Note: the PDK is modified. The flow below ran on ASAP7 with modified .lib files, in which the cells' delays, pin capacitances and power were randomly rescaled. The results are therefore not those of the original ASAP7. The other PDK files (.lef, .gds, wire RC) are unchanged.

File: src/rtl/arith_pkg.sv
// Shared definitions for the serial arithmetic blocks.
// FSM encodings and counter sizing.
package arith_pkg;

  typedef enum logic [1:0] {
    ST_IDLE = 2'd0,
    ST_BUSY = 2'd1,
    ST_DONE = 2'd2
  } state_t;

  function automatic int cnt_w(input int w);
    return (w <= 1) ? 1 : $clog2(w);
  endfunction

endpackage

File: src/rtl/full_subtractor.sv
// One-bit full subtractor cell.
// Computes x - y - bin.
module full_subtractor (
  input  logic x,
  input  logic y,
  input  logic bin,
  output logic d,
  output logic bout
);

  assign d    = x ^ y ^ bin;
  assign bout = (~x & y) | (~(x ^ y) & bin);

endmodule

File: src/rtl/serial_subtractor.sv
// Bit-serial unsigned subtractor, LSB first.
// One full-subtractor cell plus a borrow flop.
module serial_subtractor
  import arith_pkg::*;
#(
  parameter int WIDTH = 8
) (
  input  logic             clk,
  input  logic             rst_n,
  input  logic             start,
  input  logic [WIDTH-1:0] a,
  input  logic [WIDTH-1:0] b,
  output logic             busy,
  output logic             done,
  output logic [WIDTH-1:0] diff,
  output logic             borrow
);

  localparam int CW = cnt_w(WIDTH);

  state_t           state;
  logic [WIDTH-1:0] a_sr;
  logic [WIDTH-1:0] b_sr;
  logic [CW-1:0]    cnt;
  logic             bff;
  logic             d;
  logic             bout;
  logic [WIDTH-1:0] dmsb;
  logic [WIDTH-1:0] diff_nxt;

  full_subtractor u_fs (
    .x    (a_sr[0]),
    .y    (b_sr[0]),
    .bin  (bff),
    .d    (d),
    .bout (bout)
  );

  // New bit enters at the MSB; WIDTH=1 safe.
  always_comb begin
    dmsb            = '0;
    dmsb[WIDTH-1]   = d;
    diff_nxt        = (diff >> 1) | dmsb;
  end

  always_ff @(posedge clk) begin
    if (!rst_n) begin
      state  <= ST_IDLE;
      busy   <= 1'b0;
      done   <= 1'b0;
      diff   <= '0;
      borrow <= 1'b0;
      a_sr   <= '0;
      b_sr   <= '0;
      cnt    <= '0;
      bff    <= 1'b0;
    end else begin
      unique case (state)
        ST_IDLE: begin
          done <= 1'b0;
          if (start) begin
            a_sr  <= a;
            b_sr  <= b;
            bff   <= 1'b0;
            cnt   <= '0;
            busy  <= 1'b1;
            state <= ST_BUSY;
          end
        end
        ST_BUSY: begin
          diff <= diff_nxt;
          a_sr <= a_sr >> 1;
          b_sr <= b_sr >> 1;
          bff  <= bout;
          cnt  <= cnt + CW'(1);
          if (cnt == CW'(WIDTH - 1)) begin
            borrow <= bout;
            done   <= 1'b1;
            state  <= ST_DONE;
          end
        end
        ST_DONE: begin
          done  <= 1'b0;
          busy  <= 1'b0;
          state <= ST_IDLE;
        end
        default: begin
          done  <= 1'b0;
          busy  <= 1'b0;
          state <= ST_IDLE;
        end
      endcase
    end
  end

endmodule

File: config.mk
export PLATFORM = asap7
export DESIGN_NAME = serial_subtractor
export DESIGN_NICKNAME = d
export VERILOG_FILES = /design/src/rtl/arith_pkg.sv /design/src/rtl/full_subtractor.sv /design/src/rtl/serial_subtractor.sv
export SDC_FILE = /design/constraint.sdc
export NUM_CORES = 1
export LEC_CHECK = 0
export BUFFER_PORTS_ARGS = -buffer_cell BUFx2_ASAP7_75t_R
export CORE_ASPECT_RATIO = 1.5
export CORE_MARGIN = 0.75
export CORE_UTILIZATION = 57
export CORNER = TC
export DETAILED_ROUTE_END_ITERATION = 8
export PLACE_DENSITY = 0.83
export SLEW_MARGIN = 20
export SYNTH_ARGS = -nofsm -noshare
export SYNTH_HDL_FRONTEND = slang
export SYNTH_HIERARCHICAL = 1
export SYNTH_MINIMUM_KEEP_SIZE = 0
export SYNTH_SLANG_ARGS = --single-unit
export TC_NLDM_LIB_FILES = /design/modified/asap7sc7p5t_AO_RVT_TT_nldm_211120.lib /design/modified/asap7sc7p5t_INVBUF_RVT_TT_nldm_220122.lib /design/modified/asap7sc7p5t_OA_RVT_TT_nldm_211120.lib /design/modified/asap7sc7p5t_SIMPLE_RVT_TT_nldm_211120.lib /design/modified/asap7sc7p5t_SEQ_RVT_TT_nldm_220123.lib
export TNS_END_PERCENT = 50
File: constraint.sdc
# times in ps, capacitances in fF
create_clock -name clk -period 380 [get_ports clk]
set_input_delay 57 -clock clk [delete_from_list [all_inputs] [get_ports clk]]
set_output_delay 57 -clock clk [all_outputs]
set_load 3 [all_outputs]
File: asap7_excerpts/config.mk
# Some lines of asap7/config.mk
# A value set with ?= is a default, which the design's own settings replace.
export DONT_USE_CELLS          = *x1p*_ASAP7* *xp*_ASAP7*
export DONT_USE_CELLS          += SDF* ICG*
export IO_PLACER_H             ?= M4
export IO_PLACER_V             ?= M5
export PLACE_DENSITY ?= 0.60
export MIN_ROUTING_LAYER       ?= M2
export MIN_CLK_ROUTING_LAYER   ?= M4
export MAX_ROUTING_LAYER       ?= M7
File: asap7_excerpts/tech.lef
# Some lines of asap7/lef/asap7_tech_1x_201209.lef
LAYER M1
  TYPE ROUTING ;
  DIRECTION VERTICAL ;
  PITCH 0.036 ;
  WIDTH 0.018 ;
END M1
LAYER M2
  TYPE ROUTING ;
  DIRECTION HORIZONTAL ;
  WIDTH 0.018 ;
  PITCH 0.045 0.036 ;
END M2
LAYER M3
  TYPE ROUTING ;
  DIRECTION VERTICAL ;
  PITCH 0.036 ;
  WIDTH 0.018 ;
END M3
LAYER M4
  TYPE ROUTING ;
  DIRECTION HORIZONTAL ;
  PITCH 0.048 ;
  WIDTH 0.024 ;
END M4
LAYER M5
  TYPE ROUTING ;
  DIRECTION VERTICAL ;
  PITCH 0.048 ;
  WIDTH 0.024 ;
END M5
LAYER M6
  TYPE ROUTING ;
  DIRECTION HORIZONTAL ;
  PITCH 0.064 ;
  WIDTH 0.032 ;
END M6
LAYER M7
  TYPE ROUTING ;
  DIRECTION VERTICAL ;
  PITCH 0.064 ;
  WIDTH 0.032 ;
  TYPE ROUTING ;
  DIRECTION VERTICAL ;
END M7
# Some lines of asap7/lef/asap7sc7p5t_28_R_1x_220121a.lef
SITE asap7sc7p5t
  CLASS CORE ;
  SIZE 0.054 BY 0.270 ;
END asap7sc7p5t
File: asap7_excerpts/setRC.tcl
# Some lines of asap7/setRC.tcl
# kohm/um and fF/um, for estimates until the routed wires are extracted.
set_layer_rc -layer M2 -resistance 4.62311E-02 -capacitance 1.84542E-01
set_layer_rc -layer M3 -resistance 3.63251E-02 -capacitance 1.53955E-01
set_layer_rc -layer M4 -resistance 2.03083E-02 -capacitance 1.89434E-01
set_layer_rc -layer M5 -resistance 1.93005E-02 -capacitance 1.71593E-01
set_layer_rc -layer M6 -resistance 1.18619E-02 -capacitance 1.76146E-01
set_layer_rc -layer M7 -resistance 1.25311E-02 -capacitance 1.47030E-01
set_wire_rc -signal -resistance 3.23151E-02 -capacitance 1.73323E-01
set_wire_rc -clock -resistance 5.13971E-02 -capacitance 1.44549E-01
File: asap7_excerpts/modified/cells.lib
/* modified .lib: these are not the original PDK's values */
/* An excerpt, not the whole library; the values are the modified ones that the flow read. Cells:
   for some kinds of gate, the type with the most total area after synthesis of run 1. Some cells of
   the worst setup path after layout of run 1 are included. Delay tables are given for some arcs of
   that path, cut to the rows and columns near its slews and loads. Of an arc's conditions, only
   those that set its delay on the path are kept. The other tables are samples, cut to their first
   index points. All files have the units and conditions of the first. Everything else is left out.
   */
/* /design/modified/asap7sc7p5t_AO_RVT_TT_nldm_211120.lib (modified) */
library (asap7sc7p5t_AO_RVT_TT_nldm_211120) {
  delay_model : table_lookup;
  capacitive_load_unit (1,ff);
  leakage_power_unit : "1pW";
  time_unit : "1ps";
  voltage_unit : "1V";
  input_threshold_pct_fall : 50;
  input_threshold_pct_rise : 50;
  nom_voltage : 0.7;
  output_threshold_pct_fall : 50;
  output_threshold_pct_rise : 50;
  slew_lower_threshold_pct_fall : 10;
  slew_lower_threshold_pct_rise : 10;
  slew_upper_threshold_pct_fall : 90;
  slew_upper_threshold_pct_rise : 90;
  lu_table_template (delay_template_7x7_x1) {
    variable_1 : input_net_transition;
    variable_2 : total_output_net_capacitance;
  }
  cell (AO21x1_ASAP7_75t_R) {
    area : 0.08748;
    leakage_power () {
      value : 173.506;
    }
    pin (Y) {
      direction : output;
      function : "(A1 * A2) + (B)";
      timing () {
        related_pin : "B";
        timing_sense : positive_unate;
        timing_type : combinational;
        when : "(!A1 * A2)";
        cell_fall (delay_template_7x7_x1) {
          index_1 ("40, 80");
          index_2 ("0.72, 1.44");
          values ( \
            "49.4903, 54.8484", \
            "60.1048, 65.7114" \
          );
        }
      }
    }
    pin (A1) {
      direction : input;
      capacitance : 0.4337;
      rise_capacitance : 0.4337;
      fall_capacitance : 0.427034;
    }
    pin (A2) {
      direction : input;
      capacitance : 0.444616;
      rise_capacitance : 0.444616;
      fall_capacitance : 0.444296;
    }
    pin (B) {
      direction : input;
      capacitance : 0.445175;
      rise_capacitance : 0.440318;
      fall_capacitance : 0.445175;
    }
  }
}
/* /design/modified/asap7sc7p5t_INVBUF_RVT_TT_nldm_220122.lib (modified) */
library (asap7sc7p5t_INVBUF_RVT_TT_nldm_211120) {
  lu_table_template (delay_template_7x7_x1) {
    variable_1 : input_net_transition;
    variable_2 : total_output_net_capacitance;
  }
  cell (BUFx6f_ASAP7_75t_R) {
    area : 0.1458;
    leakage_power () {
      value : 388.808;
    }
    pin (Y) {
      direction : output;
      function : "A";
      timing () {
        related_pin : "A";
        timing_sense : positive_unate;
        timing_type : combinational;
        cell_fall (delay_template_7x7_x1) {
          index_1 ("20, 40, 80");
          index_2 ("11.52, 23.04");
          values ( \
            "43.0498, 53.6445", \
            "52.9316, 63.6132", \
            "66.636, 77.5943" \
          );
        }
      }
    }
    pin (A) {
      direction : input;
      capacitance : 1.17881;
      rise_capacitance : 1.17766;
      fall_capacitance : 1.17881;
    }
  }
  cell (INVx1_ASAP7_75t_R) {
    area : 0.04374;
    leakage_power () {
      value : 50.6472;
    }
    pin (Y) {
      direction : output;
      function : "!A";
      timing () {
        related_pin : "A";
        timing_sense : negative_unate;
        timing_type : combinational;
        cell_rise (delay_template_7x7_x1) {
          index_1 ("5, 10");
          index_2 ("0.72, 1.44, 2.88");
          values ( \
            "8.01229, 11.4158, 18.0676", \
            "10.0913, 13.4744, 20.083" \
          );
        }
      }
    }
    pin (A) {
      direction : input;
      capacitance : 0.421551;
      rise_capacitance : 0.421551;
      fall_capacitance : 0.42136;
    }
  }
}
/* /design/modified/asap7sc7p5t_OA_RVT_TT_nldm_211120.lib (modified) */
library (asap7sc7p5t_OA_RVT_TT_nldm_211120) {
  lu_table_template (delay_template_7x7_x1) {
    variable_1 : input_net_transition;
    variable_2 : total_output_net_capacitance;
  }
  power_lut_template (power_template_7x7_x1) {
    variable_1 : input_transition_time;
    variable_2 : total_output_net_capacitance;
  }
  cell (OA211x2_ASAP7_75t_R) {
    area : 0.11664;
    leakage_power () {
      value : 134.679;
    }
    pin (Y) {
      direction : output;
      function : "(A1 * B * C) + (A2 * B * C)";
      timing () {
        related_pin : "A2";
        timing_sense : positive_unate;
        timing_type : combinational;
        cell_fall (delay_template_7x7_x1) {
          index_1 ("5, 10, 20");
          index_2 ("1.44, 2.88");
          values ( \
            "53.0171, 59.6874", \
            "55.2502, 61.9006", \
            "60.1331, 66.7761" \
          );
        }
      }
      internal_power () {
        related_pin : "C";
        when : "(!A1 * A2 * B)";
        rise_power (power_template_7x7_x1) {
          index_1 ("5, 10, 20");
          index_2 ("1.44, 2.88");
          values ( \
            "0.244484, 0.252515", \
            "0.241924, 0.250135", \
            "0.2401, 0.247682" \
          );
        }
      }
    }
    pin (A1) {
      direction : input;
      capacitance : 0.327022;
      rise_capacitance : 0.323692;
      fall_capacitance : 0.327022;
    }
    pin (A2) {
      direction : input;
      capacitance : 0.346328;
      rise_capacitance : 0.346156;
      fall_capacitance : 0.346328;
    }
    pin (B) {
      direction : input;
      capacitance : 0.263854;
      rise_capacitance : 0.263854;
      fall_capacitance : 0.259658;
    }
    pin (C) {
      direction : input;
      capacitance : 0.270984;
      rise_capacitance : 0.270984;
      fall_capacitance : 0.265224;
    }
  }
}
/* /design/modified/asap7sc7p5t_SIMPLE_RVT_TT_nldm_211120.lib (modified) */
library (asap7sc7p5t_SIMPLE_RVT_TT_nldm_211120) {
  lu_table_template (delay_template_7x7_x1) {
    variable_1 : input_net_transition;
    variable_2 : total_output_net_capacitance;
  }
  power_lut_template (power_template_7x7_x1) {
    variable_1 : input_transition_time;
    variable_2 : total_output_net_capacitance;
  }
  cell (AND2x2_ASAP7_75t_R) {
    area : 0.08748;
    leakage_power () {
      value : 212.696;
    }
    pin (Y) {
      direction : output;
      function : "(A * B)";
      timing () {
        related_pin : "A";
        timing_sense : positive_unate;
        timing_type : combinational;
        cell_rise (delay_template_7x7_x1) {
          index_1 ("5, 10");
          index_2 ("1.44, 2.88");
          values ( \
            "31.787, 37.6485", \
            "33.7684, 39.6122" \
          );
        }
      }
      internal_power () {
        related_pin : "B";
        rise_power (power_template_7x7_x1) {
          index_1 ("5, 10, 20");
          index_2 ("1.44, 2.88, 5.76");
          values ( \
            "0.206614, 0.215968, 0.225546", \
            "0.202624, 0.211875, 0.221672", \
            "0.195435, 0.200804, 0.209349" \
          );
        }
      }
    }
    pin (A) {
      direction : input;
      capacitance : 0.41566;
      rise_capacitance : 0.41566;
      fall_capacitance : 0.404289;
    }
    pin (B) {
      direction : input;
      capacitance : 0.452637;
      rise_capacitance : 0.452381;
      fall_capacitance : 0.452637;
    }
  }
  cell (FAx1_ASAP7_75t_R) {
    area : 0.20412;
    leakage_power () {
      value : 299.186;
    }
    pin (CON) {
      direction : output;
      function : "(!A * !B) + (!A * !CI) + (!B * !CI)";
      timing () {
        related_pin : "A";
        timing_sense : negative_unate;
        timing_type : combinational;
        cell_rise (delay_template_7x7_x1) {
          index_1 ("5, 10");
          index_2 ("0.72, 1.44, 2.88");
          values ( \
            "22.3437, 28.8981, 41.9353", \
            "24.2049, 30.8218, 43.8431" \
          );
        }
      }
    }
    pin (SN) {
      direction : output;
      function : "(A * B * !CI) + (A * !B * CI) + (!A * B * CI) + (!A * !B * !CI)";
    }
    pin (A) {
      direction : input;
      capacitance : 1.57119;
      rise_capacitance : 1.56803;
      fall_capacitance : 1.57119;
    }
    pin (B) {
      direction : input;
      capacitance : 1.71717;
      rise_capacitance : 1.71644;
      fall_capacitance : 1.71717;
    }
    pin (CI) {
      direction : input;
      capacitance : 1.28524;
      rise_capacitance : 1.28338;
      fall_capacitance : 1.28524;
    }
  }
  cell (NAND2x1_ASAP7_75t_R) {
    area : 0.08748;
    leakage_power () {
      value : 159.662;
    }
    pin (Y) {
      direction : output;
      function : "(!A) + (!B)";
      timing () {
        related_pin : "A";
        timing_sense : negative_unate;
        timing_type : combinational;
        cell_rise (delay_template_7x7_x1) {
          index_1 ("5, 10");
          index_2 ("0.72, 1.44");
          values ( \
            "12.7638, 16.4098", \
            "14.8738, 18.6394" \
          );
        }
      }
    }
    pin (A) {
      direction : input;
      capacitance : 0.910968;
      rise_capacitance : 0.910968;
      fall_capacitance : 0.877653;
    }
    pin (B) {
      direction : input;
      capacitance : 0.911105;
      rise_capacitance : 0.909736;
      fall_capacitance : 0.911105;
    }
  }
  cell (NOR2x1_ASAP7_75t_R) {
    area : 0.08748;
    leakage_power () {
      value : 83.7041;
    }
    pin (Y) {
      direction : output;
      function : "(!A * !B)";
      timing () {
        related_pin : "A";
        timing_sense : negative_unate;
        timing_type : combinational;
        cell_rise (delay_template_7x7_x1) {
          index_1 ("5, 10");
          index_2 ("0.72, 1.44");
          values ( \
            "11.965, 15.582", \
            "13.9035, 17.549" \
          );
        }
      }
    }
    pin (A) {
      direction : input;
      capacitance : 0.690938;
      rise_capacitance : 0.664983;
      fall_capacitance : 0.690938;
    }
    pin (B) {
      direction : input;
      capacitance : 0.701854;
      rise_capacitance : 0.701854;
      fall_capacitance : 0.70015;
    }
  }
  cell (OR3x1_ASAP7_75t_R) {
    area : 0.08748;
    leakage_power () {
      value : 136.325;
    }
    pin (Y) {
      direction : output;
      function : "(A) + (B) + (C)";
      timing () {
        related_pin : "A";
        timing_sense : positive_unate;
        timing_type : combinational;
        cell_rise (delay_template_7x7_x1) {
          index_1 ("5, 10");
          index_2 ("0.72, 1.44, 2.88");
          values ( \
            "16.897, 20.7835, 28.1695", \
            "19.0251, 22.9043, 30.3019" \
          );
        }
      }
    }
    pin (A) {
      direction : input;
      capacitance : 0.479122;
      rise_capacitance : 0.479122;
      fall_capacitance : 0.477424;
    }
    pin (B) {
      direction : input;
      capacitance : 0.44798;
      rise_capacitance : 0.438812;
      fall_capacitance : 0.44798;
    }
    pin (C) {
      direction : input;
      capacitance : 0.448212;
      rise_capacitance : 0.438188;
      fall_capacitance : 0.448212;
    }
  }
}
/* /design/modified/asap7sc7p5t_SEQ_RVT_TT_nldm_220123.lib (modified) */
library (asap7sc7p5t_SEQ_RVT_TT_nldm_220123) {
  lu_table_template (delay_template_7x7) {
    variable_1 : input_net_transition;
    variable_2 : total_output_net_capacitance;
  }
  power_lut_template (passive_power_template_7x1) {
    variable_1 : input_transition_time;
  }
  cell (DFFHQNx1_ASAP7_75t_R) {
    area : 0.2916;
    leakage_power () {
      value : 291.766;
    }
    pin (QN) {
      direction : output;
      function : "IQN";
      timing () {
        related_pin : "CLK";
        timing_sense : non_unate;
        timing_type : rising_edge;
        cell_rise (delay_template_7x7) {
          index_1 ("40, 80");
          index_2 ("5.76, 11.52");
          values ( \
            "100.911, 129.526", \
            "109.911, 138.518" \
          );
        }
      }
    }
    pin (CLK) {
      direction : input;
      capacitance : 0.327568;
      rise_capacitance : 0.327382;
      fall_capacitance : 0.327568;
      internal_power () {
        when : "(!D * !QN)";
        fall_power (passive_power_template_7x1) {
          index_1 ("5, 10");
          values ( \
            "0.900924, 0.895536" \
          );
        }
      }
    }
    pin (D) {
      direction : input;
      capacitance : 0.385587;
      rise_capacitance : 0.385587;
      fall_capacitance : 0.383437;
    }
    ff (IQN,IQNN) {
      clocked_on : "CLK";
      next_state : "!D";
    }
  }
}
(results with the modified .lib)
### Yosys cells after proc, flatten, opt, wreduce, memory -nomap -nowiden

Cells that the tools add are included.

* add/sub/neg operators: 1
* eq/ne operators: 4
* multiplexer cells: 13
* bitwise logic cells: 9
* reductions and logical operators: 7

Operators with widths (count)
* 8-bit case mux with 2 select lines: 2
* 8-bit two-way mux: 2
* 2-bit AND reduction: 5
* 7-bit by 8-bit bitwise OR with 8-bit output: 1
* 3-bit case mux with 2 select lines: 1
* 2-bit two-way mux: 2
* 2-bit != test (second input constant): 2
* 1-bit case mux with 2 select lines: 2
* 2-bit case mux with 2 select lines: 1
* 3-bit by 1-bit adder with 3-bit output (second input constant): 1
* 3-bit equality test (second input constant): 1
* 3-bit two-way mux: 1
* 1-bit inverter: 3
* 1-bit AND: 2
* 2-bit by 1-bit equality test with 1-bit output (second input constant): 1
* 2-bit logical NOT: 1
* 1-bit two-way mux: 2
* 2-bit nonzero test: 1
* 1-bit XOR: 2
* 1-bit bitwise OR: 1

* register bits after elaboration: 33
* input bits: 19
* output and inout port bits: 11
* logic and storage cells: 43

### Depth between registers and ports, before layout

Gate-level depths: netlist of run 1.

* depth in word-level cells: 5
* mapped depth: 6
* gate-level depth less buffers: 6

### Hierarchy

The synthesis of run 1 kept the hierarchy.

By module, submodules not included
* serial_subtractor: instances 1, cells each 203, area an instance 24.422 µm², seq. area each 9.623 µm²
* full_subtractor: instances 1, cells each 3, area an instance 0.350 µm², seq. area each 0.000 µm²

### Worst setup path before layout of run 1

OpenSTA, ideal clock, no wires.

* path type: reg-to-reg
* from: register state[0]
* to: register cnt[1]
* library setup time: 24.2 ps
* arrival: 312.7 ps
* data required time: 355.8 ps
* setup slack: 43.0 ps
* stages on the path, launching flop included: 7
* buffers on the path: 2
* clock period less this slack: 337.0 ps
* path through: DFFHQNx1 -> INVx4 -> OAI21x1 -> BUFx6f -> OA21x2 -> OA21x2 -> BUFx2

* cells in the longest elaborated chain, start to end: 3
* elaborated cells between the ends (all ways): 6
* classes of those cells: 2 x eq/ne; 1 x mux; 3 x reduce/logical

Ends and longest elaborated chain
* start: declaration: line serial_subtractor.sv:21 `state_t state;`
* start signal: assignment: line serial_subtractor.sv:48 `state <= ST_IDLE;`
* start signal: assignment: line serial_subtractor.sv:67 `state <= ST_BUSY;`
* start signal: assignment: line serial_subtractor.sv:79 `state <= ST_DONE;`
* 2-bit by 1-bit equality test with 1-bit output or 2-bit logical NOT (tied branches): line serial_subtractor.sv:58 `unique case (state)`
* 2-bit nonzero test (no line) or 2-bit != test (tied branches)
* 2-bit AND reduction (no line)
* end signal: assignment: line serial_subtractor.sv:75 `cnt <= cnt + CW'(1);`
* end: declaration: line serial_subtractor.sv:24 `logic [CW-1:0] cnt;`

Parallel ways exist; a longest one is shown, timed or not.
A chain may end at the register's enable or synchronous reset.

### Worst setup path in the final report of run 1

* from: register state[1]
* to: register b_sr[1]

* cells in the longest elaborated chain, start to end: 3
* elaborated cells between the ends (all ways): 6
* classes of those cells: 2 x eq/ne; 1 x mux; 3 x reduce/logical

Ends and longest elaborated chain
* 2-bit by 1-bit equality test with 1-bit output or 2-bit logical NOT (tied branches): line serial_subtractor.sv:58
* 2-bit nonzero test (no line) or 2-bit != test (tied branches)
* 2-bit AND reduction (no line)
* end signal: assignment: line serial_subtractor.sv:73 `b_sr <= b_sr >> 1;`
* end: declaration: line serial_subtractor.sv:23 `logic [WIDTH-1:0] b_sr;`

Parallel ways exist; a longest one is shown, timed or not.

### The excerpt's cells in the synthesized netlist of run 1

Cells by type
* DFFHQNx1: count 33, area 9.623 µm²
* OA211x2: count 25, area 2.916 µm²
* AND2x2: count 20, area 1.750 µm²
* AO21x1: count 20, area 1.750 µm²
* BUFx6f: count 11, area 1.604 µm²
* NAND2x1: count 17, area 1.487 µm²
* INVx1: count 32, area 1.400 µm²
* OR3x1: count 3, area 0.262 µm²
* FAx1: count 1, area 0.204 µm²
* NOR2x1: count 1, area 0.087 µm²
* other types (12): count 43, area 3.689 µm²
* all cells: count 206, area 24.771 µm²

### Slew, load and delay along the final worst setup path of run 1

Extracted parasitics: loads include the wires, and delays are computed at the effective capacitance, not at the whole load.

* path type: reg-to-reg
* launch clock arrival: 80.4 ps

Arc by arc
* DFFHQNx1: arc CLK -> QN, edge in and out rise -> rise, input wire delay 0.0 ps, input slew 40.8 ps, fanout 15, load 9.04 fF, arc delay 117.1 ps
* OAI21x1: arc B -> Y, edge in and out rise -> fall, input wire delay 0.4 ps, input slew 111.1 ps, fanout 2, load 1.95 fF, arc delay 52.6 ps
* BUFx6f: arc A -> Y, edge in and out fall -> fall, input wire delay 0.1 ps, input slew 60.9 ps, fanout 23, load 18.26 fF, arc delay 64.1 ps
* AO21x1: arc B -> Y, edge in and out fall -> fall, input wire delay 4.8 ps, input slew 48.6 ps, fanout 1, load 0.55 fF, arc delay 50.4 ps
* OA211x2: arc A2 -> Y, edge in and out fall -> fall, input wire delay 0.1 ps, input slew 17.9 ps, fanout 1, load 0.45 fF, arc delay 54.5 ps

* arrival: 424.6 ps
* data required time: 456.8 ps
* setup slack: 32.2 ps

(results with the modified .lib)
==> flow_summary_export.csv, run 1 <==
group,metric,value,unit
yosys,seq_area_frac_synth,38.8,%
worst_hold_path,whs_path_depth,3,
final_layout,diodes,0,
global_routing,grt.total_usage,7.39,%
setup_path,cp_cell_sequence,"OAI21x1 -> BUFx6f -> AO21x1 -> OA211x2",
setup_path,crit_required,457,ps
clocking,cts_tree,"done",
routing,wl,369,um
yosys,synthCells,206,
routing,vias_per_cell,5.75,
setup_path,cpPeakStageDelay,117,ps
clocking,cts_resized,0,
status,status,"finished, final reports clean",
clocking,h-tree-depth,2,
timing,drv_slew,0,
routing,routed-via-count,1535,
global_routing,grt_pass1_wl,616,um
setup_path,critPathTopFamily,"compound AO/OA/AOI/OAI gates",
floorplan,rows,29,
setup_path,worstPathMaxFanout,23,
global_routing,overflow,0,
clocking,root_buffer,"BUFx2",
setup_path,critical_path_arrival,425,ps
clocking,clk_pin_slew,41,ps
setup_path,critPathKind,"register to register",
final_layout,drive_gt1_share,43.1,%
clocking,cts_max_path_buffers,2,
setup_path,reg2regPathDepth,4,
setup_path,end_kind,"register",
worst_hold_path,hold_start,"b[7]",
final_layout,final_nets,228,
yosys,synth_nets,226,
routing,wl_per_cell,1.38,um
global_routing,grt_pass1_vias,1501,
placement,placed_cell_area,25.3,um^2
power_and_ir_drop,p_leak,25.2,nW
yosys,synth_cell_types,22,
placement,io_buffers,29,
timing,min_period,348,ps
timing,max_freq,2880,MHz
floorplan,die_area,65.9,um^2
run,drv_cap,0,
clocking,cts_buffers,5,
placement,dp_hpwl,261,um
yosys,syn-mean-instance-area,0.120,um^2
setup_path,startpoint_type,"register",
yosys,synth_warnings,33,
routing,drt_iter0_markers,13,
clocking,cts_hold_buf,0,
timing,setup_tns,0,ps
timing,fin_skew,6.01,ps
timing,relSlewSlack,55.3,%
clocking,postCtsSetupBuffers,0,
power_and_ir_drop,peakVddDrop,4.04,mV
floorplan,die_w,6.88,um
setup_path,critPathLaunch,"state[1]",
routing,first_pass_iters,3,
yosys,netlist_area,24.8,um^2
global_routing,grt_max_degree,34,
timing,rsz0062_at_grt,"no",
setup_path,crit_buf_inv,1,
setup_path,slowest_stage,"DFFHQNx1",
floorplan,die_h,9.57,um
power_and_ir_drop,power.density,10300,nW/um^2
final_layout,stdcell_area,25.9,um^2
floorplan,io_pins,30,
placement,finalWeightedCongestion,0.468,
worst_hold_path,min_path_type,"input port to register",
timing,hold_violations,0,
setup_path,regToRegStartpoint,"state[1]",
final_layout,synthToLayoutAreaGrowth,4.59,%
floorplan,coreArea,41.9,um^2
clocking,clk_latency,81,ps
yosys,ys_seq_elements,33,
clocking,cts_sinks,33,
timing,post-route-period-util,91.5,%
routing,drc,0,
timing,worst_pin_slew,143,ps
routing,final_antenna_net_count,0,
timing,setup_viol,0,
setup_path,path_depth,4,
floorplan,start_util,59.2,%
final cells by class:
class | count | area, um^2
Sequential cell | 33 | 9.62
Multi-Input combinational cell | 102 | 9.97
Tap cell | 58 | 1.69
Clock buffer | 7 | 0.598
Timing Repair Buffer | 31 | 2.35
Clock inverter | 1 | 0.0437
Inverter | 35 | 1.63
Fill cell | 228 | 16.0
Yosys cell counts:
library cell  count  area [um^2]
OR3x1             3        0.262
NOR2x1            1       0.0875
BUFx4f            1        0.117
NAND2x1          17         1.49
AND2x2           20         1.75
OR2x2             2        0.175
FAx1              1        0.204
DFFHQNx1         33         9.62
OR4x1             1        0.102
AND4x1            1        0.102
BUFx2            19         1.39
OAI21x1           2        0.233
OA211x2          25         2.92
BUFx3             5        0.437
INVx4             1       0.0875
AND3x1            4        0.350
OA21x2            2        0.204
INVx3             2        0.146
INVx1            32         1.40
AO21x1           20         1.75
AO32x1            3        0.350
BUFx6f           11         1.60
cell usage in the layout, fill, tap and decap left out:
master and count:
BUFx2 34, OAI21x1 2, AND3x1 4, AO32x1 3, AND4x1 1, BUFx6f 1
AO21x1 20, INVx1 33, INVx3 2, BUFx4f 2, OA21x2 2, AND2x2 20
OR4x1 1, INVx4 1, NAND2x1 17, OR2x2 2, OR3x1 3, DFFHQNx1 33
OA211x2 25, BUFx3 1, NOR2x1 1, FAx1 1
routing by layer:
metal / GRT usage, % / routed length (um) / share of wire, % / vias to the layer above
M4: 2.94 / 28 / 7.6 / 20
M2: 14.6 / 142 / 38 / 799
M3: 15.3 / 183 / 50 / 74
M6: 0 / 0 / 0 / 0
M1: - / - / - / 642
M7: 0 / 0 / 0 / -
M5: 3.29 / 15 / 4.1 / 0
flip-flops by register name, indices dropped and copies added, names as in the netlist:
name,count
bff,1
b_sr,8
borrow,1
done,1
cnt,3
a_sr,8
busy,1
diff,8
state,2
cell families after synthesis:
group / after synthesis / share of synthesized area [%]
adder cells (fa/ha/maj): 1 / 0.824
AO/OA/AOI/OAI: 52 / 22.0
buffers and inverters: 71 / 20.9
AND/OR/NAND/NOR: 49 / 17.4
flip-flops: 33 / 38.8
metrics by stage:
step	std cells	utilization (%)	power, mW	setup WS (ps)	hold slack [ps]
after detailed placement	259	60.4	0.226	42.6	97.2
after global routing	267	61.9	0.273	13.3	37.9
after floorplan	206	-	0.228	43.0	92.8
final	267	61.9	0.267	32.2	44.9
after CTS	267	61.9	0.268	32.1	42.3
after global placement	259	60.4	0.226	43.6	97.7
final timing paths:
path         endpoint  slack, ps
max           b_sr[1]         32
min           b_sr[7]         45
max reg2reg   b_sr[1]         32
min reg2reg    cnt[2]         95
tightest hold or removal path: stages:
cell and delay, ps:
BUFx2 23, AO32x1 38, AND2x2 31
report_power, final:
part           leakage (nW)  internal, mW  switching (mW)  total [mW]
registers              9.43         0.173         0.00357       0.177
clock network         0.609        0.0210          0.0272      0.0482
logic                  15.2        0.0256          0.0167      0.0423
total                  25.2         0.220          0.0475       0.267
No activity file was read; power rests on OpenSTA's default activity.
==> run 2, diff against run 1 <==
Settings changed: CELL_PAD_IN_SITES_DETAIL_PLACEMENT set to 0, CELL_PAD_IN_SITES_GLOBAL_PLACEMENT set to 2, CORE_UTILIZATION 57 to 39, PLACE_DENSITY 0.83 to 0.88.
Clock period 380 ps to 410 ps, I/O delays scaled along.
(results with the modified .lib)
==> run 2 against run 1 <==
  * Global-route usage is 1.5 points lower
  * Fmax is 5.5% higher
  * Cell area is 1.2% higher
  * Largest cell class unchanged
  * Combinational power is 7.8% lower
  * Via count is 2.1% lower
  * First-iteration DRC count grew to 3.1 times the previous value
  * Critical path type unchanged
==> flow_summary_export.csv, run 2 (same netlist as run 1, synthesis figures left out) <==
group,metric,value,unit
setup_path,cp_cell_sequence,"INVx4 -> OAI21x1 -> BUFx6f -> AO32x1 -> AND2x2",
routing,drt_iter0_markers,40,
placement,finalWeightedCongestion,0.496,
setup_path,critPathTopFamily,"compound AO/OA/AOI/OAI gates",
power_and_ir_drop,peakVddDrop,1.63,mV
final_layout,n_fill_cell,347,
global_routing,grt_max_degree,36,
routing,routed-via-count,1503,
placement,io_buffers,29,
clocking,cts_buffers,5,
routing,wl_per_cell,1.41,um
setup_path,regToRegStartpoint,"state[0]",
setup_path,end_kind,"register",
placement,placed_cell_area,25.6,um^2
setup_path,critPathKind,"register to register",
final_layout,final_common_cell,"BUFx2",
routing,wl,394,um
setup_path,ff2ff_setup_slack,80,ps
clocking,cts_sinks,33,
floorplan,rows,35,
timing,min_period,330,ps
setup_path,reg2regPathDepth,5,
clocking,clk_pin_slew,39,ps
global_routing,overflow,0,
setup_path,crit_buf_inv,2,
floorplan,die_w,8.01,um
timing,hold_violations,0,
final_layout,diodes,0,
routing,final_antenna_net_count,0,
routing,first_pass_iters,2,
setup_path,critical_path.endpoint,"bff",
setup_path,timing.rr.end,"bff",
floorplan,io_pins,30,
clocking,h-tree-depth,2,
timing,drv_slew,0,
global_routing,grt.total_usage,5.90,%
final_layout,biggestRegsByFlops,"a_sr (8), b_sr (8), diff (8)",
setup_path,slowest_stage,"DFFHQNx1",
final_layout,stdcell_area,26.2,um^2
clocking,postCtsSetupBuffers,0,
timing,setup_viol,0,
setup_path,worstPathMaxFanout,35,
clocking,root_buffer,"BUFx2",
clocking,cts_resized,0,
timing,fin_skew,7.04,ps
final_layout,fin_util,42.8,%
status,status,"finished, final reports clean",
floorplan,die_area,90.2,um^2
timing,setup_tns,0,ps
routing,drc,0,
setup_path,critical_path_arrival,394,ps
final_layout,multi_input_area,9.97,um^2
timing,worst_pin_slew,140,ps
setup_path,startpoint_type,"register",
global_routing,grt_pass1_wl,674,um
setup_path,cpPeakStageDelay,91,ps
power_and_ir_drop,total_power,246,uW
final_layout,synthToLayoutAreaGrowth,5.83,%
setup_path,crit_required,474,ps
final_layout,seqCellArea,9.62,um^2
timing,max_freq,3030,MHz
clocking,clk_latency,81,ps
placement,place_inst,271,
power_and_ir_drop,power.density,9370,nW/um^2
clocking,cts_tree,"done",
power_and_ir_drop,p_leak,25.3,nW
floorplan,coreArea,61.2,um^2
clocking,cts_max_path_buffers,2,
timing,relSlewSlack,56.4,%
setup_path,critPathLaunch,"state[0]",
global_routing,grt_pass1_vias,1500,
routing,vias_per_cell,5.39,
clocking,cts_hold_buf,0,
floorplan,die_h,11.3,um
timing,rsz0062_at_grt,"no",
final_layout,final_cells,279,
final_layout,mostFrequentLayoutCells,"34 x BUFx2, 33 x INVx1, 33 x DFFHQNx1",
placement,dp_hpwl,271,um
worst_hold_path,min_path_type,"input port to register",
timing,post-route-period-util,80.4,%
floorplan,start_util,40.5,%
setup_path,path_depth,5,
final_layout,final_nets,228,
final_layout,drive_gt1_share,43.1,%
run,drv_cap,0,
## run 2: cell types whose count changed in the layout (fill, tap and decap cells not counted)
cell    before  now
INVx3        2    3
BUFx5        0    1
BUFx4f       2    0
## run 2: stage by stage
stage          worst slack [ps]  hold WS [ps]
6_report                   80.4          50.4
3_5_place_dp               81.4          99.3
3_3_place_gp               86.3          98.9
5_1_grt                    65.8          44.4
2_1_floorplan              73.0          92.8
4_1_cts                    78.4          47.5
## run 2: routing by layer
metal	vias up	track usage, %	wire, um	share of wire [%]
M4	22	2.21	24	6.1
M2	784	12.3	166	42
M1	642	-	-	-
M3	55	11.8	187	47
M7	-	0	0	0
M5	0	2.60	16	4.1
M6	0	0	0	0
## run 2: tightest hold or removal path: stages
cell,delay (ps)
BUFx2,23
AO32x1,38
AND2x2,31
## run 2: final cells by class
| type | count | area share [%] |
|---|---|---|
| Clock inverter | 2 | 0.445 |
| Timing Repair Buffer | 31 | 8.95 |
| Tap cell | 70 | 7.79 |
| Clock buffer | 6 | 1.84 |
| Inverter | 35 | 6.23 |
| Multi-Input combinational cell | 102 | 38.0 |
| Sequential cell | 33 | 36.7 |
## run 2: worst min-delay path by stage
stage / startpoint / endpoint / slack [ps] / cells past startpoint
2_1_floorplan: cnt[2] / cnt[2] / 93 / 2
3_3_place_gp: cnt[2] / cnt[2] / 99 / 2
4_1_cts: a[7] / a_sr[7] / 48 / 3
3_5_place_dp: cnt[2] / cnt[2] / 99 / 2
6_report: a[7] / a_sr[7] / 50 / 3
5_1_grt: a[7] / a_sr[7] / 44 / 3
## run 2: report_power, final
group	internal, mW	switching (mW)	total (mW)
Clock	0.0178	0.0254	0.0432
Combinational	0.0236	0.0154	0.0390
Sequential	0.160	0.00316	0.164
Total	0.202	0.0440	0.246
==> run 3, diff against run 2 <==
Settings changed: CORE_UTILIZATION 39 to 32, PLACE_DENSITY 0.88 to 0.78.
Clock period 410 ps to 290 ps, I/O delays scaled along.
(results with the modified .lib)
==> run 3 against run 2 <==
  * The run now ends with setup timing unresolved
  * Setup slack got worse by 88 ps
  * Clock power up 32%
  * Sequential share of layout area down 1.2 points
  * Flip-flop and latch count unchanged
  * Power is 41% higher
  * Clock skew fell by 1.9 ps
  * Cell count is 4.7% higher
  * Routed wire length is 5.8% higher
  * Fmax grew 11%
  * Sequential power grew 41%
  * Critical path depth down 1
  * Cell area grew 3.3%
  * Largest power group unchanged
  * Highest routed layer unchanged
==> flow_summary_export.csv, run 3 (same netlist as run 1, synthesis figures left out) <==
group,metric,value,unit
final_layout,final_nets,234,
final_layout,n_fill_cell,419,
final_layout,drive_gt1_share,44.4,%
placement,dp_hpwl,290,um
placement,io_buffers,29,
placement,dp_slack,-3.86,ps
routing,wl,417,um
timing,relSlewSlack,61.6,%
placement,placed_cell_area,26.5,um^2
routing,routed-via-count,1559,
setup_path,crit_buf_inv,1,
routing,vias_per_cell,5.34,
floorplan,coreArea,75.1,um^2
floorplan,die_w,8.68,um
final_layout,final_cells,292,
final_layout,stdcell_area,27.1,um^2
routing,drt_iter0_markers,55,
clocking,cts_sinks,33,
clocking,clk_pin_slew,38,ps
clocking,clk_latency,79,ps
global_routing,grt.total_usage,5.23,%
run,drv_cap,0,
routing,wl_per_cell,1.43,um
status,status,"complete, but fails checks",
timing,drv_slew,0,
routing,first_pass_iters,4,
final_layout,mostFrequentLayoutCells,"34 x BUFx2, 33 x INVx1, 33 x DFFHQNx1",
setup_path,startpoint_type,"register",
global_routing,grt_pass1_wl,696,um
floorplan,die_area,107,um^2
setup_path,critPathKind,"register to register",
power_and_ir_drop,power_frac_seq,66.7,%
status,violations,"setup timing",
power_and_ir_drop,clockPowerShare,16.5,%
setup_path,end_kind,"register",
clocking,cts_max_path_buffers,2,
global_routing,grt_max_degree,34,
clocking,cts_tree,"done",
timing,rsz0062_at_grt,"yes",
timing,max_freq,3360,MHz
power_and_ir_drop,power.density,12800,nW/um^2
power_and_ir_drop,power_switching,60.9,uW
power_and_ir_drop,total_power,347,uW
setup_path,slowest_stage,"DFFHQNx1",
timing,setup_viol,11,
timing,min_period,298,ps
clocking,cts_hold_buf,0,
floorplan,die_h,12.3,um
setup_path,critPathTopFamily,"compound AO/OA/AOI/OAI gates",
placement,place_inst,285,
final_layout,biggestRegsByFlops,"a_sr (8), b_sr (8), diff (8)",
floorplan,io_pins,30,
setup_path,cp_cell_sequence,"OAI21x1 -> BUFx6f -> AO21x1 -> OA211x2",
routing,drc,0,
setup_path,cpPeakStageDelay,88,ps
timing,whs,34.1,ps
floorplan,rows,39,
clocking,h-tree-depth,2,
setup_path,crit_required,366,ps
setup_path,critical_path_arrival,374,ps
power_and_ir_drop,switching_share,17.6,%
global_routing,grt_pass1_vias,1520,
timing,fin_skew,5.09,ps
timing,setup_tns,-67.1,ps
timing,worst_pin_slew,123,ps
setup_path,worstPathMaxFanout,21,
timing,worst_slack,-7.89,ps
power_and_ir_drop,p_leak,26.2,nW
routing,final_antenna_net_count,0,
worst_hold_path,min_path_type,"input port to register",
power_and_ir_drop,power_frac_comb,16.8,%
final_layout,fin_util,36.1,%
power_and_ir_drop,p_int,286,uW
global_routing,overflow,0,
timing,post-route-period-util,103,%
clocking,root_buffer,"BUFx2",
final_layout,final_common_cell,"BUFx2",
final_layout,synthToLayoutAreaGrowth,9.30,%
clocking,cts_buffers,5,
floorplan,start_util,33.0,%
power_and_ir_drop,peakVddDrop,1.89,mV
timing,hold_violations,0,
final_layout,diodes,0,
placement,finalWeightedCongestion,0.526,
==> run 3: tightest hold or removal path, stage by stage <==
cell,delay (ps)
BUFx2,23
AO32x1,38
AND2x2,31
==> run 3: timing repair <==
action,4_1_cts,5_1_grt
gates cloned,0,0
endpoints found under the setup margin,18,21
gates resized for setup,0,1
pin swaps,3,6
setup buffers,0,0
==> run 3: path summary, 6_finish.rpt <==
kind / cells after the start / slack, ps / endpoint / startpoint
worst min register to register: 2 / 99 / state[1] / cnt[2]
worst min-delay path: 3 / 34 / a_sr[7] / a[7]
worst max register to register: 4 / -8 / a_sr[5] / state[1]
worst max-delay path: 4 / -8 / a_sr[5] / state[1]
==> run 3: metal layers <==
metal	GRT usage, %	wire length [um]
M2	11.5	178
M3	10.3	195
M4	1.80	29
M5	1.95	13
M6	0	0
M7	0	0
==> run 3: layout make-up <==
cell class,instances,area [um^2],area share [%]
Clock buffer,6,0.481,1.78
Clock inverter,1,0.0437,0.162
Inverter,35,1.63,6.03
Multi-Input combinational cell,102,10.0,37.0
Sequential cell,33,9.62,35.5
Tap cell,78,2.27,8.40
Timing Repair Buffer,37,2.99,11.0
==> run 3: power by group through the flow <==
stage	combinational [mW]	clock (mW)	sequential, mW
after detailed placement	0.0585	0	0.240
after floorplan	0.0589	0	0.240
final	0.0584	0.0572	0.231
after global placement	0.0584	0	0.240
after global routing	0.0622	0.0645	0.232
after CTS	0.0588	0.0594	0.231
